Note: the PDK is modified. The flow below ran on IHP SG13G2 with a modified .lib file, in which the cells' delays, pin capacitances and power were randomly rescaled. The results are therefore not those of the original IHP SG13G2. The other PDK files (.lef, .gds, wire RC) are unchanged.

--- config.mk ---
export PLATFORM = ihp-sg13g2
export DESIGN_NAME = ultra_seg_display
export DESIGN_NICKNAME = d
export VERILOG_FILES = /design/src/rtl/ultra_seg_display.sv
export SDC_FILE = /design/constraint.sdc
export NUM_CORES = 1
export LEC_CHECK = 0
export BUFFER_PORTS_ARGS = -buffer_cell sg13g2_buf_2
export CORE_MARGIN = 22
export CORE_UTILIZATION = 40
export DETAILED_ROUTE_END_ITERATION = 7
export LIB_FILES = /design/modified/sg13g2_stdcell_typ_1p20V_25C.lib
export SLEW_MARGIN = 20
export SYNTH_ARGS = -nofsm -noshare
export SYNTH_HDL_FRONTEND = slang
export SYNTH_SLANG_ARGS = --single-unit
export TNS_END_PERCENT = 10
--- constraint.sdc ---
create_clock -name clk -period 5.7 [get_ports clk]
set_clock_uncertainty 0.1 [all_clocks]
set_input_delay 0.57 -clock clk [delete_from_list [all_inputs] [get_ports clk]]
set_output_delay 0.57 -clock clk [all_outputs]
set_load 0.05 [all_outputs]
--- src/rtl/ultra_seg_display.sv ---
// ultra_seg_display
//
// Drives a common-anode 4-digit seven-segment display from the BCD range
// digits produced by the ultrasonic/UART stage. It also derives the parking
// proximity flags from the same range value.
//
// The four digits are scanned one slot at a time. Each slot lasts
// REFRESH_DIV clocks. At the end of every full frame (four slots) the input
// digits are snapshotted into shadow registers, so a digit that changes while
// a frame is being shown never produces a half-old, half-new display. The
// near/warn flags are recomputed from that same snapshot. While near is
// asserted the whole display blinks with a half-period of BLINK_FRAMES
// frames.
//
// Ports:
//   clk            system clock (single clock domain)
//   reset          synchronous, active-high reset
//   digit0..digit3 range digits in BCD (digit0 = units, digit3 = thousands)
//   an[3:0]        anode enables, active-low; an[i] selects digit i
//   seg[6:0]       segments {g,f,e,d,c,b,a}, active-low
//   near           snapshotted range < NEAR_THRESH
//   warn           NEAR_THRESH <= snapshotted range < WARN_THRESH
module ultra_seg_display #(
    parameter int REFRESH_DIV  = 12500,
    parameter int BLINK_FRAMES = 250,
    parameter int NEAR_THRESH  = 12,
    parameter int WARN_THRESH  = 36
) (
    input  logic       clk,
    input  logic       reset,
    input  logic [3:0] digit0,
    input  logic [3:0] digit1,
    input  logic [3:0] digit2,
    input  logic [3:0] digit3,
    output logic [3:0] an,
    output logic [6:0] seg,
    output logic       near,
    output logic       warn
);

    localparam logic [15:0] DIV_LAST   = 16'(REFRESH_DIV - 1);
    localparam logic [15:0] BLINK_LAST = 16'(BLINK_FRAMES - 1);
    localparam logic [13:0] NEAR_LIMIT = 14'(NEAR_THRESH);
    localparam logic [13:0] WARN_LIMIT = 14'(WARN_THRESH);

    // Active-low segment patterns {g,f,e,d,c,b,a}. Non-BCD values show a dash.
    function automatic logic [6:0] seg_encode(input logic [3:0] value);
        logic [6:0] code;
        case (value)
            4'd0:    code = 7'h40;
            4'd1:    code = 7'h79;
            4'd2:    code = 7'h24;
            4'd3:    code = 7'h30;
            4'd4:    code = 7'h19;
            4'd5:    code = 7'h12;
            4'd6:    code = 7'h02;
            4'd7:    code = 7'h78;
            4'd8:    code = 7'h00;
            4'd9:    code = 7'h10;
            default: code = 7'h3F;
        endcase
        return code;
    endfunction

    // ------------------------------------------------------------------
    // State
    // ------------------------------------------------------------------
    logic [15:0] div_cnt_reg,   div_cnt_next;
    logic [1:0]  scan_idx_reg,  scan_idx_next;
    logic [15:0] frame_cnt_reg, frame_cnt_next;
    logic [3:0]  shadow_reg [4];
    logic [3:0]  shadow_next [4];
    logic        near_reg,      near_next;
    logic        warn_reg,      warn_next;
    logic        blink_on_reg,  blink_on_next;
    logic [3:0]  an_reg,        an_next;
    logic [6:0]  seg_reg,       seg_next;

    logic        tick;
    logic        frame_end;

    // Live inputs gathered into an array so the per-digit logic can be
    // generated uniformly.
    logic [3:0]  digit_in [4];
    assign digit_in[0] = digit0;
    assign digit_in[1] = digit1;
    assign digit_in[2] = digit2;
    assign digit_in[3] = digit3;

    assign tick      = (div_cnt_reg == DIV_LAST);
    assign frame_end = tick && (scan_idx_reg == 2'd3);

    // ------------------------------------------------------------------
    // Range evaluation of the incoming snapshot
    // ------------------------------------------------------------------
    // The flags are computed from the live digits because they are latched
    // on the same edge that loads the shadow registers. The result is
    // therefore exactly the flag for the new snapshot.
    logic [3:0]  digit_ok;
    logic        snap_valid;
    logic [13:0] range_val;
    logic        near_hit;
    logic        warn_hit;

    genvar gi;
    generate
        for (gi = 0; gi < 4; gi++) begin : g_valid
            assign digit_ok[gi] = (digit_in[gi] <= 4'd9);
        end
    endgenerate

    assign snap_valid = &digit_ok;
    // A non-BCD digit can overflow 14 bits here. That result is discarded
    // because snap_valid is low in that case.
    assign range_val  = 14'(digit_in[3]) * 14'd1000
                      + 14'(digit_in[2]) * 14'd100
                      + 14'(digit_in[1]) * 14'd10
                      + 14'(digit_in[0]);
    assign near_hit   = snap_valid && (range_val < NEAR_LIMIT);
    assign warn_hit   = snap_valid && !near_hit && (range_val < WARN_LIMIT);

    // ------------------------------------------------------------------
    // Per-digit display decode from the shadow registers
    // ------------------------------------------------------------------
    logic [3:0] zero_flag;
    logic [3:0] blank_flag;
    logic [6:0] digit_seg [4];

    generate
        for (gi = 0; gi < 4; gi++) begin : g_digit
            assign zero_flag[gi] = (shadow_reg[gi] == 4'd0);
            assign digit_seg[gi] = seg_encode(shadow_reg[gi]);
            // A digit is a leading zero only if it and every digit above it
            // are zero. A dash (value > 9) is non-zero, so it both shows and
            // stops blanking further down. The units digit always shows.
            if (gi == 0) begin : g_units
                assign blank_flag[gi] = 1'b0;
            end else begin : g_upper
                assign blank_flag[gi] = &zero_flag[3:gi];
            end
        end
    endgenerate

    // ------------------------------------------------------------------
    // Scan / snapshot / blink control
    // ------------------------------------------------------------------
    always_comb begin
        div_cnt_next   = tick ? 16'd0 : div_cnt_reg + 16'd1;
        scan_idx_next  = tick ? scan_idx_reg + 2'd1 : scan_idx_reg;
        frame_cnt_next = frame_cnt_reg;
        shadow_next    = shadow_reg;
        near_next      = near_reg;
        warn_next      = warn_reg;
        blink_on_next  = blink_on_reg;

        if (frame_end) begin
            for (int i = 0; i < 4; i++) begin
                shadow_next[i] = digit_in[i];
            end
            near_next = near_hit;
            warn_next = warn_hit;

            // The blink follows the new near value. The frame that first
            // becomes near is shown lit and already counts toward the first
            // half-period.
            if (!near_hit) begin
                frame_cnt_next = 16'd0;
                blink_on_next  = 1'b1;
            end else if (frame_cnt_reg == BLINK_LAST) begin
                frame_cnt_next = 16'd0;
                blink_on_next  = !blink_on_reg;
            end else begin
                frame_cnt_next = frame_cnt_reg + 16'd1;
            end
        end
    end

    // ------------------------------------------------------------------
    // Registered display drive
    // ------------------------------------------------------------------
    always_comb begin
        an_next  = 4'b1111;
        seg_next = 7'h7F;
        if (blink_on_reg && !blank_flag[scan_idx_reg]) begin
            an_next[scan_idx_reg] = 1'b0;
            seg_next              = digit_seg[scan_idx_reg];
        end
    end

    always_ff @(posedge clk) begin
        if (reset) begin
            div_cnt_reg   <= 16'd0;
            scan_idx_reg  <= 2'd0;
            frame_cnt_reg <= 16'd0;
            for (int i = 0; i < 4; i++) begin
                shadow_reg[i] <= 4'd0;
            end
            near_reg      <= 1'b0;
            warn_reg      <= 1'b0;
            blink_on_reg  <= 1'b1;
            an_reg        <= 4'b1111;
            seg_reg       <= 7'h7F;
        end else begin
            div_cnt_reg   <= div_cnt_next;
            scan_idx_reg  <= scan_idx_next;
            frame_cnt_reg <= frame_cnt_next;
            shadow_reg    <= shadow_next;
            near_reg      <= near_next;
            warn_reg      <= warn_next;
            blink_on_reg  <= blink_on_next;
            an_reg        <= an_next;
            seg_reg       <= seg_next;
        end
    end

    assign an   = an_reg;
    assign seg  = seg_reg;
    assign near = near_reg;
    assign warn = warn_reg;

endmodule

--- ihp-sg13g2_excerpts/config.mk ---
# Excerpt of ihp-sg13g2/config.mk
# A value set with ?= is a default, which the design's own settings replace.
export DONT_USE_CELLS += \
sg13g2_lgcp_1 \
sg13g2_sighold \
sg13g2_slgcp_1 \
sg13g2_dfrbp_2
export IO_PLACER_V ?= Metal2
export IO_PLACER_H ?= Metal3
export CORE_MARGIN ?= 17.5
export PLACE_DENSITY ?= 0.65
export MIN_ROUTING_LAYER    ?= Metal2
export MAX_ROUTING_LAYER    ?= Metal5
--- ihp-sg13g2_excerpts/tech.lef ---
# Excerpt of ihp-sg13g2/lef/sg13g2_tech.lef
LAYER Metal1
  TYPE ROUTING ;
  DIRECTION HORIZONTAL ;
  PITCH 0.42 ;
  WIDTH 0.16 ;
END Metal1
LAYER Metal2
  TYPE ROUTING ;
  DIRECTION VERTICAL ;
  PITCH 0.48 ;
  WIDTH 0.20 ;
END Metal2
LAYER Metal3
  TYPE ROUTING ;
  DIRECTION HORIZONTAL ;
  PITCH 0.42 ;
  WIDTH 0.20 ;
END Metal3
LAYER Metal4
  TYPE ROUTING ;
  DIRECTION VERTICAL ;
  PITCH 0.48 ;
  WIDTH 0.20 ;
END Metal4
LAYER Metal5
  TYPE ROUTING ;
  DIRECTION HORIZONTAL ;
  PITCH 0.42 ;
  WIDTH 0.20 ;
END Metal5
# Excerpt of ihp-sg13g2/lef/sg13g2_stdcell.lef
SITE CoreSite
  CLASS CORE ;
  SIZE 0.48 BY 3.78 ;
END CoreSite
--- ihp-sg13g2_excerpts/setRC.tcl ---
# Excerpt of ihp-sg13g2/setRC.tcl
# kohm/um and pF/um, for estimates until the routed wires are extracted.
set_layer_rc -layer Metal2 -resistance 2.53519E-03 -capacitance 1.69121E-04
set_layer_rc -layer Metal3 -resistance 1.54329E-03 -capacitance 1.82832E-04
set_layer_rc -layer Metal4 -resistance 6.31424E-04 -capacitance 1.66454E-04
set_layer_rc -layer Metal5 -resistance 6.84051E-04 -capacitance 8.57431E-05
set_wire_rc -signal -resistance 2.07259E-03 -capacitance 1.73072E-04
set_wire_rc -clock -resistance 2.48603E-03 -capacitance 1.44812E-04
--- ihp-sg13g2_excerpts/modified/cells.lib ---
/* Modified .lib (not the original IHP SG13G2 values) */
/* An excerpt, not the whole library; the values are the modified ones that the flow read. Cells:
   for some kinds of gate, the type with the most total area after synthesis (run 1). It also covers
   part of the worst setup path after layout (run 1). Some of that path's arcs have their delay
   table, with only the index points near the path's slews and loads. Where several tables fit an
   arc's edges, the slowest sets its delay; tables that set no delay on this path are left out. The
   other tables are samples, cut to their first index points. Other cells, attributes and tables are
   omitted. */
/* /design/modified/sg13g2_stdcell_typ_1p20V_25C.lib (modified) */
library (sg13g2_stdcell_typ_1p20V_25C) {
  delay_model : table_lookup;
  capacitive_load_unit (1,pf);
  leakage_power_unit : "1pW";
  time_unit : "1ns";
  voltage_unit : "1V";
  input_threshold_pct_fall : 50;
  input_threshold_pct_rise : 50;
  nom_voltage : 1.2;
  output_threshold_pct_fall : 50;
  output_threshold_pct_rise : 50;
  slew_lower_threshold_pct_fall : 20;
  slew_lower_threshold_pct_rise : 20;
  slew_upper_threshold_pct_fall : 80;
  slew_upper_threshold_pct_rise : 80;
  power_lut_template (POWER_7x7ds1) {
    variable_1 : input_transition_time;
    variable_2 : total_output_net_capacitance;
  }
  lu_table_template (TIMING_DELAY_7x7ds1) {
    variable_1 : input_net_transition;
    variable_2 : total_output_net_capacitance;
  }
  power_lut_template (passive_POWER_7x1ds1) {
    variable_1 : input_transition_time;
  }
  cell (sg13g2_a21oi_1) {
    area : 9.072;
    cell_leakage_power : 304.509;
    pin (Y) {
      direction : "output";
      function : "!((A1*A2)+B1)";
    }
    pin (A1) {
      direction : "input";
      capacitance : 0.00319476;
    }
    pin (A2) {
      direction : "input";
      capacitance : 0.00323246;
    }
    pin (B1) {
      direction : "input";
      capacitance : 0.00305099;
    }
  }
  cell (sg13g2_a22oi_1) {
    area : 10.8486;
    pin (Y) {
      direction : "output";
      function : "!((A1*A2)+(B1*B2))";
      timing () {
        related_pin : "A1";
        timing_sense : negative_unate;
        timing_type : combinational;
        when : "(A2 * B1)";
        cell_fall (TIMING_DELAY_7x7ds1) {
          index_1 ("0.0966, 0.174");
          index_2 ("0.001, 0.0234");
          values ( \
            "0.0745645, 0.178075", \
            "0.0945374, 0.214737" \
          );
        }
      }
    }
    pin (A1) {
      direction : "input";
      capacitance : 0.00328983;
    }
    pin (A2) {
      direction : "input";
      capacitance : 0.00328143;
    }
    pin (B1) {
      direction : "input";
      capacitance : 0.00322014;
    }
    pin (B2) {
      direction : "input";
      capacitance : 0.00319631;
    }
  }
  cell (sg13g2_and2_1) {
    area : 9.072;
    cell_leakage_power : 246.322;
    pin (X) {
      direction : "output";
      function : "(A*B)";
      timing () {
        related_pin : "A";
        timing_sense : positive_unate;
        timing_type : combinational;
        cell_rise (TIMING_DELAY_7x7ds1) {
          index_1 ("0.0966, 0.174, 0.3294");
          index_2 ("0.001, 0.0234, 0.039");
          values ( \
            "0.084699, 0.144691, 0.18221", \
            "0.102865, 0.163568, 0.201281", \
            "0.128541, 0.191752, 0.229254" \
          );
        }
      }
    }
    pin (A) {
      direction : "input";
      capacitance : 0.00259341;
    }
    pin (B) {
      direction : "input";
      capacitance : 0.00258684;
    }
  }
  cell (sg13g2_buf_1) {
    area : 7.2576;
    cell_leakage_power : 168.785;
    pin (X) {
      direction : "output";
      function : "A";
      timing () {
        related_pin : "A";
        timing_sense : positive_unate;
        timing_type : combinational;
        cell_fall (TIMING_DELAY_7x7ds1) {
          index_1 ("0.0186, 0.0966");
          index_2 ("0.039, 0.0648");
          values ( \
            "0.141346, 0.198166", \
            "0.175314, 0.23218" \
          );
        }
      }
    }
    pin (A) {
      direction : "input";
      capacitance : 0.00271607;
    }
  }
  cell (sg13g2_dfrbpq_1) {
    area : 48.9888;
    cell_leakage_power : 673.881;
    pin (Q) {
      direction : "output";
      function : "IQ";
      timing () {
        related_pin : "CLK";
        timing_sense : non_unate;
        timing_type : rising_edge;
        cell_rise (TIMING_DELAY_7x7ds1) {
          index_1 ("0.0186, 0.0966");
          index_2 ("0.001, 0.0234");
          values ( \
            "0.143807, 0.203832", \
            "0.178372, 0.238926" \
          );
        }
      }
    }
    pin (CLK) {
      direction : "input";
      capacitance : 0.00324053;
      internal_power () {
        rise_power (passive_POWER_7x1ds1) {
          index_1 ("0.0186, 0.0966");
          values ( \
            "0.0148027, 0.0142851" \
          );
        }
      }
    }
    pin (D) {
      direction : "input";
      capacitance : 0.00166096;
    }
    pin (RESET_B) {
      direction : "input";
      capacitance : 0.00595139;
    }
    ff (IQ,IQN) {
      clear : "RESET_B'";
      clocked_on : "CLK";
      next_state : "D";
    }
  }
  cell (sg13g2_inv_1) {
    area : 5.4432;
    cell_leakage_power : 156.248;
    pin (Y) {
      direction : "output";
      function : "!(A)";
      timing () {
        related_pin : "A";
        timing_sense : negative_unate;
        timing_type : combinational;
        cell_rise (TIMING_DELAY_7x7ds1) {
          index_1 ("0.0186, 0.0966, 0.174");
          index_2 ("0.001, 0.0234");
          values ( \
            "0.0121332, 0.0500892", \
            "0.0235017, 0.0751536", \
            "0.029181, 0.0950077" \
          );
        }
      }
    }
    pin (A) {
      direction : "input";
      capacitance : 0.00326889;
    }
  }
  cell (sg13g2_mux2_1) {
    area : 18.144;
    cell_leakage_power : 534.556;
    pin (X) {
      direction : "output";
      function : "(!S*A0)+(S*A1)";
      timing () {
        related_pin : "S";
        timing_sense : negative_unate;
        timing_type : combinational;
        when : "(A0 * !A1)";
        cell_fall (TIMING_DELAY_7x7ds1) {
          index_1 ("0.0186, 0.0966, 0.174");
          index_2 ("0.001, 0.0234, 0.039");
          values ( \
            "0.141379, 0.208778, 0.245627", \
            "0.175432, 0.242757, 0.279731", \
            "0.197131, 0.264336, 0.301462" \
          );
        }
      }
    }
    pin (A0) {
      direction : "input";
      capacitance : 0.00300299;
    }
    pin (A1) {
      direction : "input";
      capacitance : 0.00311538;
    }
    pin (S) {
      direction : "input";
      capacitance : 0.00545433;
    }
  }
  cell (sg13g2_nand2_1) {
    area : 7.2576;
    cell_leakage_power : 221.8;
    pin (Y) {
      direction : "output";
      function : "!(A*B)";
      timing () {
        related_pin : "A";
        timing_sense : negative_unate;
        timing_type : combinational;
        cell_rise (TIMING_DELAY_7x7ds1) {
          index_1 ("0.0186, 0.0966, 0.174");
          index_2 ("0.001, 0.0234");
          values ( \
            "0.0181744, 0.0694882", \
            "0.0349645, 0.10361", \
            "0.0433434, 0.130646" \
          );
        }
      }
    }
    pin (A) {
      direction : "input";
      capacitance : 0.00366513;
    }
    pin (B) {
      direction : "input";
      capacitance : 0.00378221;
    }
  }
  cell (sg13g2_nor2_1) {
    area : 7.2576;
    cell_leakage_power : 140.97;
    pin (Y) {
      direction : "output";
      function : "!(A+B)";
    }
    pin (A) {
      direction : "input";
      capacitance : 0.00364882;
    }
    pin (B) {
      direction : "input";
      capacitance : 0.00350287;
    }
  }
  cell (sg13g2_nor2b_1) {
    area : 9.072;
    pin (Y) {
      direction : "output";
      function : "!(A+!B_N)";
      timing () {
        related_pin : "A";
        timing_sense : negative_unate;
        timing_type : combinational;
        cell_rise (TIMING_DELAY_7x7ds1) {
          index_1 ("0.0966, 0.174");
          index_2 ("0.001, 0.0234");
          values ( \
            "0.0535938, 0.187091", \
            "0.064967, 0.217858" \
          );
        }
      }
    }
    pin (A) {
      direction : "input";
      capacitance : 0.00350818;
    }
    pin (B_N) {
      direction : "input";
      capacitance : 0.00271912;
    }
  }
  cell (sg13g2_o21ai_1) {
    area : 9.072;
    cell_leakage_power : 181.095;
    pin (Y) {
      direction : "output";
      function : "!((A1+A2)*B1)";
      timing () {
        related_pin : "A1";
        timing_sense : negative_unate;
        timing_type : combinational;
        cell_rise (TIMING_DELAY_7x7ds1) {
          index_1 ("0.0186, 0.0966, 0.174");
          index_2 ("0.001, 0.0234, 0.039");
          values ( \
            "0.0541416, 0.181138, 0.268097", \
            "0.0772321, 0.207386, 0.294574", \
            "0.092246, 0.22985, 0.317357" \
          );
        }
      }
      internal_power () {
        related_pin : "B1";
        rise_power (POWER_7x7ds1) {
          index_1 ("0.0186, 0.0966");
          index_2 ("0.001, 0.0234");
          values ( \
            "0.00243386, 0.00317192", \
            "0.00221345, 0.00283272" \
          );
        }
      }
    }
    pin (A1) {
      direction : "input";
      capacitance : 0.00364127;
    }
    pin (A2) {
      direction : "input";
      capacitance : 0.00360785;
    }
    pin (B1) {
      direction : "input";
      capacitance : 0.0034664;
    }
  }
  cell (sg13g2_or2_1) {
    area : 9.072;
    cell_leakage_power : 216.003;
    pin (X) {
      direction : "output";
      function : "(A+B)";
      timing () {
        related_pin : "A";
        timing_sense : positive_unate;
        timing_type : combinational;
        cell_rise (TIMING_DELAY_7x7ds1) {
          index_1 ("0.0186, 0.0966, 0.174");
          index_2 ("0.001, 0.0234");
          values ( \
            "0.040584, 0.0880855", \
            "0.0673419, 0.11522", \
            "0.0845978, 0.133102" \
          );
        }
      }
    }
    pin (A) {
      direction : "input";
      capacitance : 0.00323406;
    }
    pin (B) {
      direction : "input";
      capacitance : 0.00300923;
    }
  }
  cell (sg13g2_tiehi) {
    area : 7.2576;
    cell_leakage_power : 103.938;
    pin (L_HI) {
      direction : "output";
      function : "1";
    }
  }
  cell (sg13g2_xnor2_1) {
    area : 14.5152;
    cell_leakage_power : 259.04;
    pin (Y) {
      direction : "output";
      function : "!(A^B)";
      timing () {
        related_pin : "A";
        timing_sense : non_unate;
        timing_type : combinational;
        cell_rise (TIMING_DELAY_7x7ds1) {
          index_1 ("0.0186, 0.0966, 0.174");
          index_2 ("0.001, 0.0234");
          values ( \
            "0.0386212, 0.132355", \
            "0.0581758, 0.155194", \
            "0.0703235, 0.174921" \
          );
        }
      }
      internal_power () {
        related_pin : "B";
        rise_power (POWER_7x7ds1) {
          index_1 ("0.0186, 0.0966, 0.174");
          index_2 ("0.001, 0.0234");
          values ( \
            "0.0127275, 0.0126746", \
            "0.012188, 0.0124402", \
            "0.0121969, 0.0124625" \
          );
        }
      }
    }
    pin (A) {
      direction : "input";
      capacitance : 0.00539692;
    }
    pin (B) {
      direction : "input";
      capacitance : 0.00488478;
    }
  }
}
(results with the modified .lib)
* Cells and area after synthesis (run 1), for the excerpt's cell types
** Instances and area
- dfrbpq_1 :: number 92, area 4507.0 sq um
- xnor2_1 :: number 38, area 551.6 sq um
- o21ai_1 :: number 58, area 526.2 sq um
- a21oi_1 :: number 54, area 489.9 sq um
- nand2_1 :: number 58, area 420.9 sq um
- nor2_1 :: number 58, area 420.9 sq um
- mux2_1 :: number 21, area 381.0 sq um
- a22oi_1 :: number 20, area 217.0 sq um
- inv_1 :: number 37, area 201.4 sq um
- or2_1 :: number 19, area 172.4 sq um
- and2_1 :: number 17, area 154.2 sq um
- buf_1 :: number 19, area 137.9 sq um
- nor2b_1 :: number 12, area 108.9 sq um
- tiehi :: number 1, area 7.3 sq um
- types not in the excerpt (20) :: number 155, area 2017.6 sq um
- all cells :: number 659, area 10314.1 sq um

* Cell delays on the worst setup path of the routed design (run 1)
With extracted wires. A load is pins plus wire; the timer also models wire resistance, so a delay can differ from the table's value at that load.
** Start of the path
- Path kind :: in2reg
- Arrival at the input port :: 0.5700 ns
** Arc by arc
- buf_2 :: pins A->X, transitions rise->rise, input wire delay 0.0002 ns, input transition 0.0005 ns, fanout 3, load capacitance 0.0180 pF, arc delay 0.0724 ns
- buf_1 :: pins A->X, transitions rise->rise, input wire delay 0.0004 ns, input transition 0.0455 ns, fanout 8, load capacitance 0.0344 pF, arc delay 0.1559 ns
- and2_1 :: pins A->X, transitions rise->rise, input wire delay 0.0003 ns, input transition 0.1440 ns, fanout 2, load capacitance 0.0144 pF, arc delay 0.1318 ns
- xnor2_1 :: pins A->Y, transitions rise->rise, input wire delay 0.0002 ns, input transition 0.0613 ns, fanout 4, load capacitance 0.0234 pF, arc delay 0.1445 ns
- mux2_1 :: pins S->X, transitions rise->fall, input wire delay 0.0002 ns, input transition 0.1527 ns, fanout 8, load capacitance 0.0382 pF, arc delay 0.2930 ns
- o21ai_1 :: pins A1->Y, transitions fall->rise, input wire delay 0.0005 ns, input transition 0.1359 ns, fanout 4, load capacitance 0.0168 pF, arc delay 0.1791 ns
- a22oi_1 :: pins A1->Y, transitions rise->fall, input wire delay 0.0002 ns, input transition 0.1609 ns, fanout 2, load capacitance 0.0120 pF, arc delay 0.1485 ns
- nor2b_1 :: pins A->Y, transitions fall->rise, input wire delay 0.0001 ns, input transition 0.1089 ns, fanout 2, load capacitance 0.0097 pF, arc delay 0.1084 ns
- nor2_1 :: pins A->Y, transitions rise->fall, input wire delay 0.0001 ns, input transition 0.0987 ns, fanout 1, load capacitance 0.0064 pF, arc delay 0.0636 ns
- a221oi_1 :: pins A1->Y, transitions fall->rise, input wire delay 0.0001 ns, input transition 0.0405 ns, fanout 1, load capacitance 0.0069 pF, arc delay 0.1642 ns
- mux2_1 :: pins S->X, transitions rise->fall, input wire delay 0.0001 ns, input transition 0.1487 ns, fanout 2, load capacitance 0.0147 pF, arc delay 0.2309 ns
- nor4_2 :: pins A->Y, transitions fall->rise, input wire delay 0.0002 ns, input transition 0.0699 ns, fanout 6, load capacitance 0.0308 pF, arc delay 0.2825 ns
- o21ai_1 :: pins A2->Y, transitions rise->fall, input wire delay 0.0002 ns, input transition 0.2841 ns, fanout 2, load capacitance 0.0070 pF, arc delay 0.1009 ns
- buf_1 :: pins A->X, transitions fall->fall, input wire delay 0.0000 ns, input transition 0.0674 ns, fanout 8, load capacitance 0.0407 pF, arc delay 0.1660 ns
- nor2_1 :: pins A->Y, transitions fall->rise, input wire delay 0.0007 ns, input transition 0.1296 ns, fanout 1, load capacitance 0.0038 pF, arc delay 0.0818 ns
** End of the path
- Arrival :: 2.8973 ns
- Data required time :: 5.8102 ns
- Setup slack :: 2.9129 ns

(results with the modified .lib)
==> results.sh, run 1 <==
export IMPL_status="finished with violations"
export IMPL_violations="fanout limit"
export IMPL_cpLargestDelayFamily="simple AND/OR/NAND/NOR gates"
export IMPL_grt_pass1_vias=4709
export IMPL_finalWorstSetupSlack_ns=2.913
export IMPL_yosys_area_top_type_share=0.4370
export IMPL_root_buffer="buf_8"
export IMPL_nFillCells=1516
export IMPL_setup_worst_path_start="digit1[0]"
export IMPL_gp_congestion=0.4991
export IMPL_die_area_um2=41860
export IMPL_slew_headroom=0.7699
export IMPL_tightest_slew_ns=0.5769
export IMPL_first_pass_iters=4
export IMPL_syn_instance_count=659
export IMPL_io_pins=31
export IMPL_grt_use_total=0.05704
export IMPL_grtUsagemetal3=0.08978
export IMPL_synth_most_common_cell="dfrbpq_1"
export IMPL_path_cells="buf_2 -> buf_1 -> and2_1 -> xnor2_1 -> mux2_1 -> o21ai_1 -> a22oi_1 -> nor2b_1 -> nor2_1 -> a221oi_1 -> mux2_1 -> nor4_2 -> o21ai_1 -> buf_1 -> nor2_1"
export IMPL_vdd_ir_drop_worst_mv=2.726
export IMPL_worst_path_buf_inv=3
export IMPL_final_area_um2=11900
export IMPL_grt_most_used_layer="Metal2"
export IMPL_synth_area_leaders="dfrbpq_1 (44%), xnor2_1 (5.3%), o21ai_1 (5.1%)"
export IMPL_antenna_cells=0
export IMPL_ant_nets=0
export IMPL_nets=810
export IMPL_whs_ns=0.1718
export IMPL_nWellTaps=0
export IMPL_dp_slack_ns=2.609
export IMPL_htreeDepth=4
export IMPL_clk_pin_slew_worst_paths_ns=0.03
export IMPL_hp_start="warn"
export IMPL_clock_sinks=92
export IMPL_hold_path_class="register to register"
export IMPL_post_drt_wl_per_cell_um=21.59
export IMPL_worstReg2RegStart="div_cnt_reg[4]"
export IMPL_io_buffers=30
export IMPL_place_hpwl_mm=13.43
export IMPL_cts_buffers=17
export IMPL_die_width_um=204.6
export IMPL_yosys_warnings=1
export IMPL_fin_crit_sh=0.4890
export IMPL_drt_metal2_wl_mm=9.576
export IMPL_antenna_found_initial=0
export IMPL_p_per_area_nw_per_um2=179.3
export IMPL_cts_tree="built"
export IMPL_largest_reg_flops=28
export IMPL_grt_pass1_wl_mm=28.20
export IMPL_clk_latency_ns=0.32
export IMPL_vias=4587
export IMPL_final_layout_size_suffix_gt1_frac=0.06549
export IMPL_first_iter_violations=221
export IMPL_worstPathArrival_ns=2.90
export IMPL_netlist_area_um2=10310
export IMPL_cts_setup_buffers=0
export IMPL_leakagePower_nw=1598
export IMPL_synth_ff_type="dfrbpq_1"
export IMPL_ctsHoldBuffers=0
export IMPL_cts_resized=0
export IMPL_fin_util=0.4674
export IMPL_finalCriticalPeriod_ns=2.787
export IMPL_grt_max_degree=17
export IMPL_cp_max_fo=8
export IMPL_rows=42
export IMPL_synth_cell_types=34
export IMPL_crit_type="primary input to register"
export IMPL_netlist_top_cells_count="dfrbpq_1 (92), nand2_1 (58), nor2_1 (58), o21ai_1 (58), a21oi_1 (54)"
export IMPL_critPathLaunchType="primary input"
export IMPL_area_growth_syn_to_layout_pct=15.34
export IMPL_drt_wl_total_mm=17.14
export IMPL_required_ns=5.81
export IMPL_rsz0062_at_grt="false"
export IMPL_gr_usage_metal2=0.1438
export IMPL_drc=0
export IMPL_drv_cap=0
export IMPL_placed_area_um2=11130
export IMPL_hold_viol_final=0
export IMPL_max_freq_ghz=0.3588
export IMPL_die_h_um=204.6
export IMPL_dr_wl_metal3_mm=7.291
export IMPL_end_kind="register"
export IMPL_cpPeakStageDelay_ns=0.29
export IMPL_gr_total_overflow=0
export IMPL_synth_top_area_cell="dfrbpq_1"
export IMPL_syn_area_per_cell_um2=15.65
export IMPL_ys_ff_latch=92
export IMPL_core_area_um2=25450
export IMPL_final_setup_viol_count=0
export IMPL_yosysSeqAreaShare=0.4370
export IMPL_drv_fanout=1
export IMPL_metal4_length_um=263
export IMPL_viasPerCell=5.777
export IMPL_worst_path_max_delay_cell="mux2_1"
export IMPL_fin_tns_setup_ns=0
export IMPL_initial_core_util=0.4053
export IMPL_use_metal4=0.0004243
export IMPL_slew_viol_final=0
export IMPL_clk_path_buf_depth=2
[metrics by stage]
| stage | std cells | power [mW] |
|---|---|---|
| after floorplan | 750 | 1.367 |
| after global placement | 773 | 1.398 |
| after detailed placement | 773 | 1.398 |
| after CTS | 794 | 2.143 |
| after global routing | 794 | 2.191 |
| final | 794 | 2.134 |
[layout make-up]
type                       instances  area [um^2]  area share
inverter                          37        201.4     0.01693
sequential                        92         4507      0.3788
timing repair buffer              55        453.6     0.03813
clock inverter                     4        21.77    0.001830
multi-input combinational        497         5296      0.4452
clock buffer                      17        749.3     0.06299
tie                               92        667.7     0.05612
[final timing paths]
check,cells past startpoint,slack [ns],end
worst max-delay path,15,2.91,frame_cnt_reg[12]
worst min-delay path,2,0.17,warn
worst max register to register,12,3.20,digit_seg[10]
worst min register to register,2,0.17,warn
[where the power goes]
part / internal, mW / switching [mW]
combinational: 0.105 / 0.121
clock: 0.522 / 0.220
sequential: 1.16 / 0.00202
[cells by family after synthesis]
group | count (synthesis) | share of synthesized area
buffers and inverters | 69 | 0.04890
and+or+nand+nor | 257 | 0.2206
AOI/OAI and AO/OA | 151 | 0.1442
other | 1 | 0.0007037
DFF | 92 | 0.4370
muxes | 28 | 0.06280
xor gates and xnor gates | 61 | 0.08585
[placed cells by master (no fill, tap or decap), types with 2 or more instances in the layout]
cell type  count
a21o_1        12
nor4_1         8
buf_2         30
a221oi_1       5
mux2_1        21
xnor2_1       38
or2_1         19
a21oi_1       54
and3_1        10
nand3b_1       6
nand2b_1       8
and4_1         3
nor3_2         2
nor2_1        58
o21ai_1       58
xor2_1        23
mux4_1         7
nor3_1        14
a22oi_1       20
nor2b_1       12
a21oi_2        2
nand3_1       26
buf_16        16
inv_1         41
dfrbpq_1      92
and2_1        17
or3_1          4
nand2_1       58
nand4_1       10
tiehi         92
buf_1         25
[tightest hold or removal path: cells and delay by family (launching register included)]
kind	cells	cell delay (ns)
and+or+nand+nor	1	0.03
AOI/OAI and AO/OA	1	0.05
DFF	1	0.16
[per-layer routing]
metal | up-vias | part of all wire
Metal5 | - | 0.00064
Metal4 | 3 | 0.015
Metal3 | 62 | 0.43
Metal2 | 1984 | 0.56
Metal1 | 2538 | -
(Power assumes the default switching activity.)
==> inputs of run 2 (changes only) <==
==> constraint.sdc (replaced) <==
create_clock -name clk -period 2.3 [get_ports clk]
set_clock_uncertainty 0.1 [all_clocks]
set_input_delay 0.23 -clock clk [delete_from_list [all_inputs] [get_ports clk]]
set_output_delay 0.23 -clock clk [all_outputs]
set_load 0.05 [all_outputs]
(results with the modified .lib)
==> run 2 against run 1 <==
Sequential share of layout area down 1.0 points. Global-route usage up 0.23 points. Cell count up 4.7%. Clock power up 150%. The run still ends with fanout limit unresolved. Power up 150%. Highest routed layer is now Metal4. Worst hold slack worse by 0.011 ns. Non-clock buffer count up 37. Sequential power up 150%. Combinational power rose to 2.7 times the previous value. Cell area up 2.8%. Via count up 2.3%.
==> results.sh, run 2 (synthesized netlist as in run 1, its figures left out) <==
export IMPL_r2r_cells=13
export IMPL_hp_start="digit0[0]"
export IMPL_worstHoldPathCells=4
export IMPL_antenna_cells=0
export IMPL_vdd_ir_drop_worst_mv=8.191
export IMPL_hold_viol_final=0
export IMPL_area_growth_syn_to_layout_pct=18.54
export IMPL_die_area_um2=41860
export IMPL_worst_path_max_delay_cell="mux2_1"
export IMPL_drt_metal2_wl_mm=9.702
export IMPL_viasPerCell=5.647
export IMPL_hold_path_class="primary input to register"
export IMPL_finalWorstSetupSlack_ns=0.2816
export IMPL_nFillCells=1539
export IMPL_die_h_um=204.6
export IMPL_largest_reg_flops=28
export IMPL_ant_nets=0
export IMPL_fin_tns_setup_ns=0
export IMPL_crit_type="primary input to register"
export IMPL_placed_area_um2=11440
export IMPL_htreeDepth=4
export IMPL_io_pins=31
export IMPL_p_int_mw=4.467
export IMPL_first_pass_iters=4
export IMPL_drc=0
export IMPL_required_ns=2.40
export IMPL_violations="fanout limit"
export IMPL_power_switching_mw=0.8521
export IMPL_post_drt_wl_per_cell_um=21.07
export IMPL_antenna_found_initial=0
export IMPL_nets=847
export IMPL_die_width_um=204.6
export IMPL_seqCellArea_um2=4507
export IMPL_cts_setup_buffers=0
export IMPL_grt_max_degree=17
export IMPL_end_kind="register"
export IMPL_p_comb_frac=0.114
export IMPL_dr_wl_metal3_mm=7.423
export IMPL_rsz0062_at_grt="false"
export IMPL_place_hpwl_mm=14.08
export IMPL_clock_sinks=92
export IMPL_dp_slack_ns=-0.03490
export IMPL_first_iter_violations=207
export IMPL_gp_congestion=0.4946
export IMPL_cpPeakStageDelay_ns=0.23
export IMPL_whs_endpoint="digit_seg[26]"
export IMPL_nWellTaps=0
export IMPL_critPathLaunchType="primary input"
export IMPL_status="finished with violations"
export IMPL_path_cells="buf_2 -> xnor2_1 -> xnor2_1 -> mux2_1 -> o21ai_1 -> a22oi_1 -> nor2b_1 -> nor2_1 -> a221oi_1 -> mux2_1 -> nor4_2 -> buf_2 -> o21ai_1 -> buf_4 -> nor2_1"
export IMPL_cts_buffers=17
export IMPL_cts_tree="built"
export IMPL_drv_cap=0
export IMPL_r2r_end="frame_cnt_reg[15]"
export IMPL_rows=42
export IMPL_cp_max_fo=8
export IMPL_p_per_area_nw_per_um2=435.2
export IMPL_vias=4693
export IMPL_grt_pass1_wl_mm=29.04
export IMPL_gr_total_overflow=0
export IMPL_core_area_um2=25450
export IMPL_final_area_um2=12230
export IMPL_metal4_length_um=385
export IMPL_grt_pass1_vias=4756
export IMPL_drt_wl_total_mm=17.51
export IMPL_slew_headroom=0.8393
export IMPL_grt_use_total=0.05932
export IMPL_max_freq_ghz=0.4954
export IMPL_final_setup_viol_count=0
export IMPL_clk_latency_ns=0.32
export IMPL_root_buffer="buf_8"
export IMPL_initial_core_util=0.4053
export IMPL_clockPowerShare=0.343
export IMPL_worstPathArrival_ns=2.12
export IMPL_p_seq_frac=0.542
export IMPL_fin_crit_sh=0.8776
export IMPL_regToRegSetupSlack_ns=0.29
export IMPL_finalCriticalPeriod_ns=2.018
export IMPL_final_layout_size_suffix_gt1_frac=0.07341
export IMPL_leakagePower_nw=1555
export IMPL_multi_input_area_um2=5296
export IMPL_slew_viol_final=0
export IMPL_io_buffers=30
export IMPL_tightest_slew_ns=0.4029
export IMPL_clk_path_buf_depth=2
export IMPL_sw_frac_of_total=0.1601
export IMPL_clk_pin_slew_worst_paths_ns=0.03
export IMPL_drv_fanout=1
export IMPL_worstReg2RegStart="div_cnt_reg[4]"
export IMPL_layout_common_cells="dfrbpq_1 (92), tiehi (92), nand2_1 (58), o21ai_1 (58), nor2_1 (58)"
run 2: final cells by class:
class                           count  share of cell area
Clock inverter                      4            0.001781
Inverter                           37             0.01647
Tie cell                           92             0.05461
Clock buffer                       17             0.06129
Timing Repair Buffer               92             0.06410
Sequential cell                    92              0.3686
Multi-Input combinational cell    497              0.4332
run 2: worst max path at each step:
stage                     cells past startpoint  slack, ns                 to            from
after global routing                         15       0.04   frame_cnt_reg[9]       digit2[1]
after CTS                                    13       0.25  frame_cnt_reg[15]  div_cnt_reg[4]
after floorplan                              14       0.03   frame_cnt_reg[1]       digit1[0]
final                                        15       0.28  frame_cnt_reg[15]       digit1[3]
after global placement                       15       0.02   frame_cnt_reg[8]       digit1[0]
after detailed placement                     15      -0.03   frame_cnt_reg[9]       digit1[0]
run 2: power groups by stage:
stage          Sequential (mW)  Combinational (mW)  Clock [mW]
2_1_floorplan             2.92               0.468           0
3_3_place_gp              2.91               0.599           0
3_5_place_dp              2.91               0.602           0
4_1_cts                   2.88               0.605        1.86
5_1_grt                   2.88               0.671        1.92
6_report                  2.88               0.609        1.83
run 2: worst max-delay path, delay by kind of cell:
family / cells / cell delay (ns)
multiplexers: 2 / 0.45
buffers and inverters: 3 / 0.35
AND/OR/NAND/NOR: 4 / 0.36
XOR/XNOR: 2 / 0.21
AO/OA/AOI/OAI: 4 / 0.51
run 2: per-stage QoR:
stage / total power [mW] / cells / utilization / hold slack, ns
3_5_place_dp: 3.513 / 809 / 0.4495 / 0.1646
3_3_place_gp: 3.510 / 809 / 0.4495 / 0.1599
4_1_cts: 5.348 / 831 / 0.4804 / 0.1380
5_1_grt: 5.474 / 831 / 0.4804 / 0.1559
2_1_floorplan: 3.389 / 750 / - / 0.1633
6_report: 5.321 / 831 / 0.4804 / 0.1612
run 2: metal layers:
metal   track usage  up-vias  share of wire
Metal1            -     2602              -
Metal2       0.1502     2031           0.55
Metal3      0.09323       60           0.42
Metal4            0        0          0.022
Metal5            0        -              0
run 2: repair_timing:
item,in CTS,in global routing
hold buffers,1,0
endpoints found under the setup margin,0,0
gates resized for setup,0,0
endpoints found under the hold margin,2,0
==> inputs of run 3 (changes only) <==
--- a/config.mk
+++ b/config.mk
@@ -6,6 +6,7 @@
 export NUM_CORES = 1
 export LEC_CHECK = 0
 export BUFFER_PORTS_ARGS = -buffer_cell sg13g2_buf_2
+export CORE_ASPECT_RATIO = 1.25
 export CORE_MARGIN = 22
 export CORE_UTILIZATION = 40
 export DETAILED_ROUTE_END_ITERATION = 7
(results with the modified .lib)
==> run 3 against run 2 <==
The run still ends with fanout limit unresolved. Core utilization rose by 0.49 points. Wire length fell by 0.93%. Count of clock-buffer cells in the layout did not move. Sequential share of layout area fell by 0.44 points. Largest power group unchanged.
==> results.sh, run 3 (synthesized netlist as in run 1, its figures left out) <==
export IMPL_area_growth_syn_to_layout_pct=19.96
export IMPL_nWellTaps=0
export IMPL_cts_buffers=17
export IMPL_slew_headroom=0.8474
export IMPL_nets=867
export IMPL_post_drt_wl_per_cell_um=20.39
export IMPL_cts_tree="built"
export IMPL_dr_wl_metal3_mm=6.985
export IMPL_drt_wl_total_mm=17.35
export IMPL_die_width_um=187.6
export IMPL_antenna_found_initial=0
export IMPL_clk_latency_ns=0.32
export IMPL_worstPathArrival_ns=2.16
export IMPL_antenna_cells=0
export IMPL_metal4_length_um=444
export IMPL_initial_core_util=0.4045
export IMPL_placed_area_um2=11580
export IMPL_total_power_mw=5.339
export IMPL_critPathLaunchType="primary input"
export IMPL_clk_path_buf_depth=2
export IMPL_final_area_um2=12370
export IMPL_viasPerCell=5.636
export IMPL_rsz0062_at_grt="false"
export IMPL_finalCriticalPeriod_ns=2.068
export IMPL_grt_max_degree=17
export IMPL_layout_common_cells="dfrbpq_1 (92), tiehi (92), buf_1 (71)"
export IMPL_clk_pin_slew_worst_paths_ns=0.03
export IMPL_max_freq_ghz=0.4837
export IMPL_hold_path_class="primary input to register"
export IMPL_drt_metal2_wl_mm=9.884
export IMPL_die_h_um=223.5
export IMPL_fin_crit_sh=0.8990
export IMPL_gp_congestion=0.5060
export IMPL_root_buffer="buf_8"
export IMPL_core_area_um2=25500
export IMPL_first_iter_violations=198
export IMPL_cp_max_fo=8
export IMPL_gr_total_overflow=0
export IMPL_cts_setup_buffers=0
export IMPL_die_area_um2=41940
export IMPL_grt_pass1_wl_mm=27.60
export IMPL_place_hpwl_mm=13.77
export IMPL_final_layout_size_suffix_gt1_frac=0.07403
export IMPL_drv_fanout=1
export IMPL_clock_sinks=92
export IMPL_tightest_slew_ns=0.3826
export IMPL_final_setup_viol_count=0
export IMPL_crit_type="primary input to register"
export IMPL_end_kind="register"
export IMPL_io_buffers=30
export IMPL_hold_viol_final=0
export IMPL_leakagePower_nw=1544
export IMPL_fin_util=0.4853
export IMPL_first_pass_iters=4
export IMPL_status="finished with violations"
export IMPL_required_ns=2.40
export IMPL_htreeDepth=4
export IMPL_grt_pass1_vias=4638
export IMPL_violations="fanout limit"
export IMPL_nFillCells=1537
export IMPL_vias=4796
export IMPL_p_per_area_nw_per_um2=431.5
export IMPL_drc=0
export IMPL_vdd_ir_drop_worst_mv=6.136
export IMPL_slew_viol_final=0
export IMPL_io_pins=31
export IMPL_ant_nets=0
export IMPL_largest_reg_flops=28
export IMPL_rows=47
export IMPL_drv_cap=0
export IMPL_grt_use_total=0.05588
## run 3: cell count changes in the layout (fill, tap and decap cells not counted)
cell and change:
nor4_1 -1, buf_4 -2, buf_2 +3, nor4_2 +1, buf_1 +19
## run 3: per-layer routing
layer | vias to the layer above | track usage | part of all wire
Metal5 | - | 0 | 0.0020
Metal1 | 2644 | - | -
Metal3 | 94 | 0.08111 | 0.40
Metal4 | 6 | 0 | 0.026
Metal2 | 2052 | 0.1506 | 0.57
## run 3: cell type report
| cell class | instances | area, um^2 | area share |
|---|---|---|---|
| tie cells | 92 | 667.7 | 0.05396 |
| repair buffers | 112 | 919.9 | 0.07434 |
| flip-flops and latches | 92 | 4507 | 0.3642 |
| clock buffers | 17 | 749.3 | 0.06056 |
| multi-input cells | 497 | 5307 | 0.4289 |
| inverters | 37 | 201.4 | 0.01628 |
| clock inverters | 4 | 21.77 | 0.001760 |
## run 3: final timing paths
check	start	slack, ns	cells after the start	to
setup / recovery	digit3[0]	0.23	13	frame_cnt_reg[5]
hold / removal	digit0[0]	0.16	4	digit_seg[24]
setup reg to reg	div_cnt_reg[4]	0.36	12	frame_cnt_reg[15]
hold reg to reg	frame_cnt_reg[8]	0.19	2	frame_cnt_reg[8]
## run 3: power by group
part | total (mW) | internal [mW] | switching [mW]
Clock | 1.83 | 1.29 | 0.533
Sequential | 2.88 | 2.88 | 0.00454
Combinational | 0.627 | 0.312 | 0.315
Total | 5.34 | 4.49 | 0.852
## run 3: stage by stage
stage,worst slack [ns],instances,hold slack (ns),TNS (ns)
after floorplan,0.02724,750,0.1633,0
after global placement,-0.05006,829,0.1735,-0.6038
after detailed placement,-0.06275,829,0.1814,-0.7699
after CTS,0.1646,851,0.1430,0
after global routing,0.07703,851,0.1596,0
final,0.2324,851,0.1563,0
## run 3: worst max-delay path, cell delays in order
cell and delay [ns]:
buf_2 0.11, o21ai_1 0.15, a21oi_1 0.11, mux2_1 0.16
o21ai_1 0.17, a22oi_1 0.14, nor2b_1 0.11, nor2_1 0.06
a221oi_1 0.16, mux2_1 0.22, nor4_2 0.26, a21oi_2 0.18
nor3_1 0.11
## run 3: timing repair
item	in CTS	in global routing
gates resized for setup	0	1
hold buffers	1	0
endpoints found under the setup margin	0	2
endpoints found under the hold margin	2	0
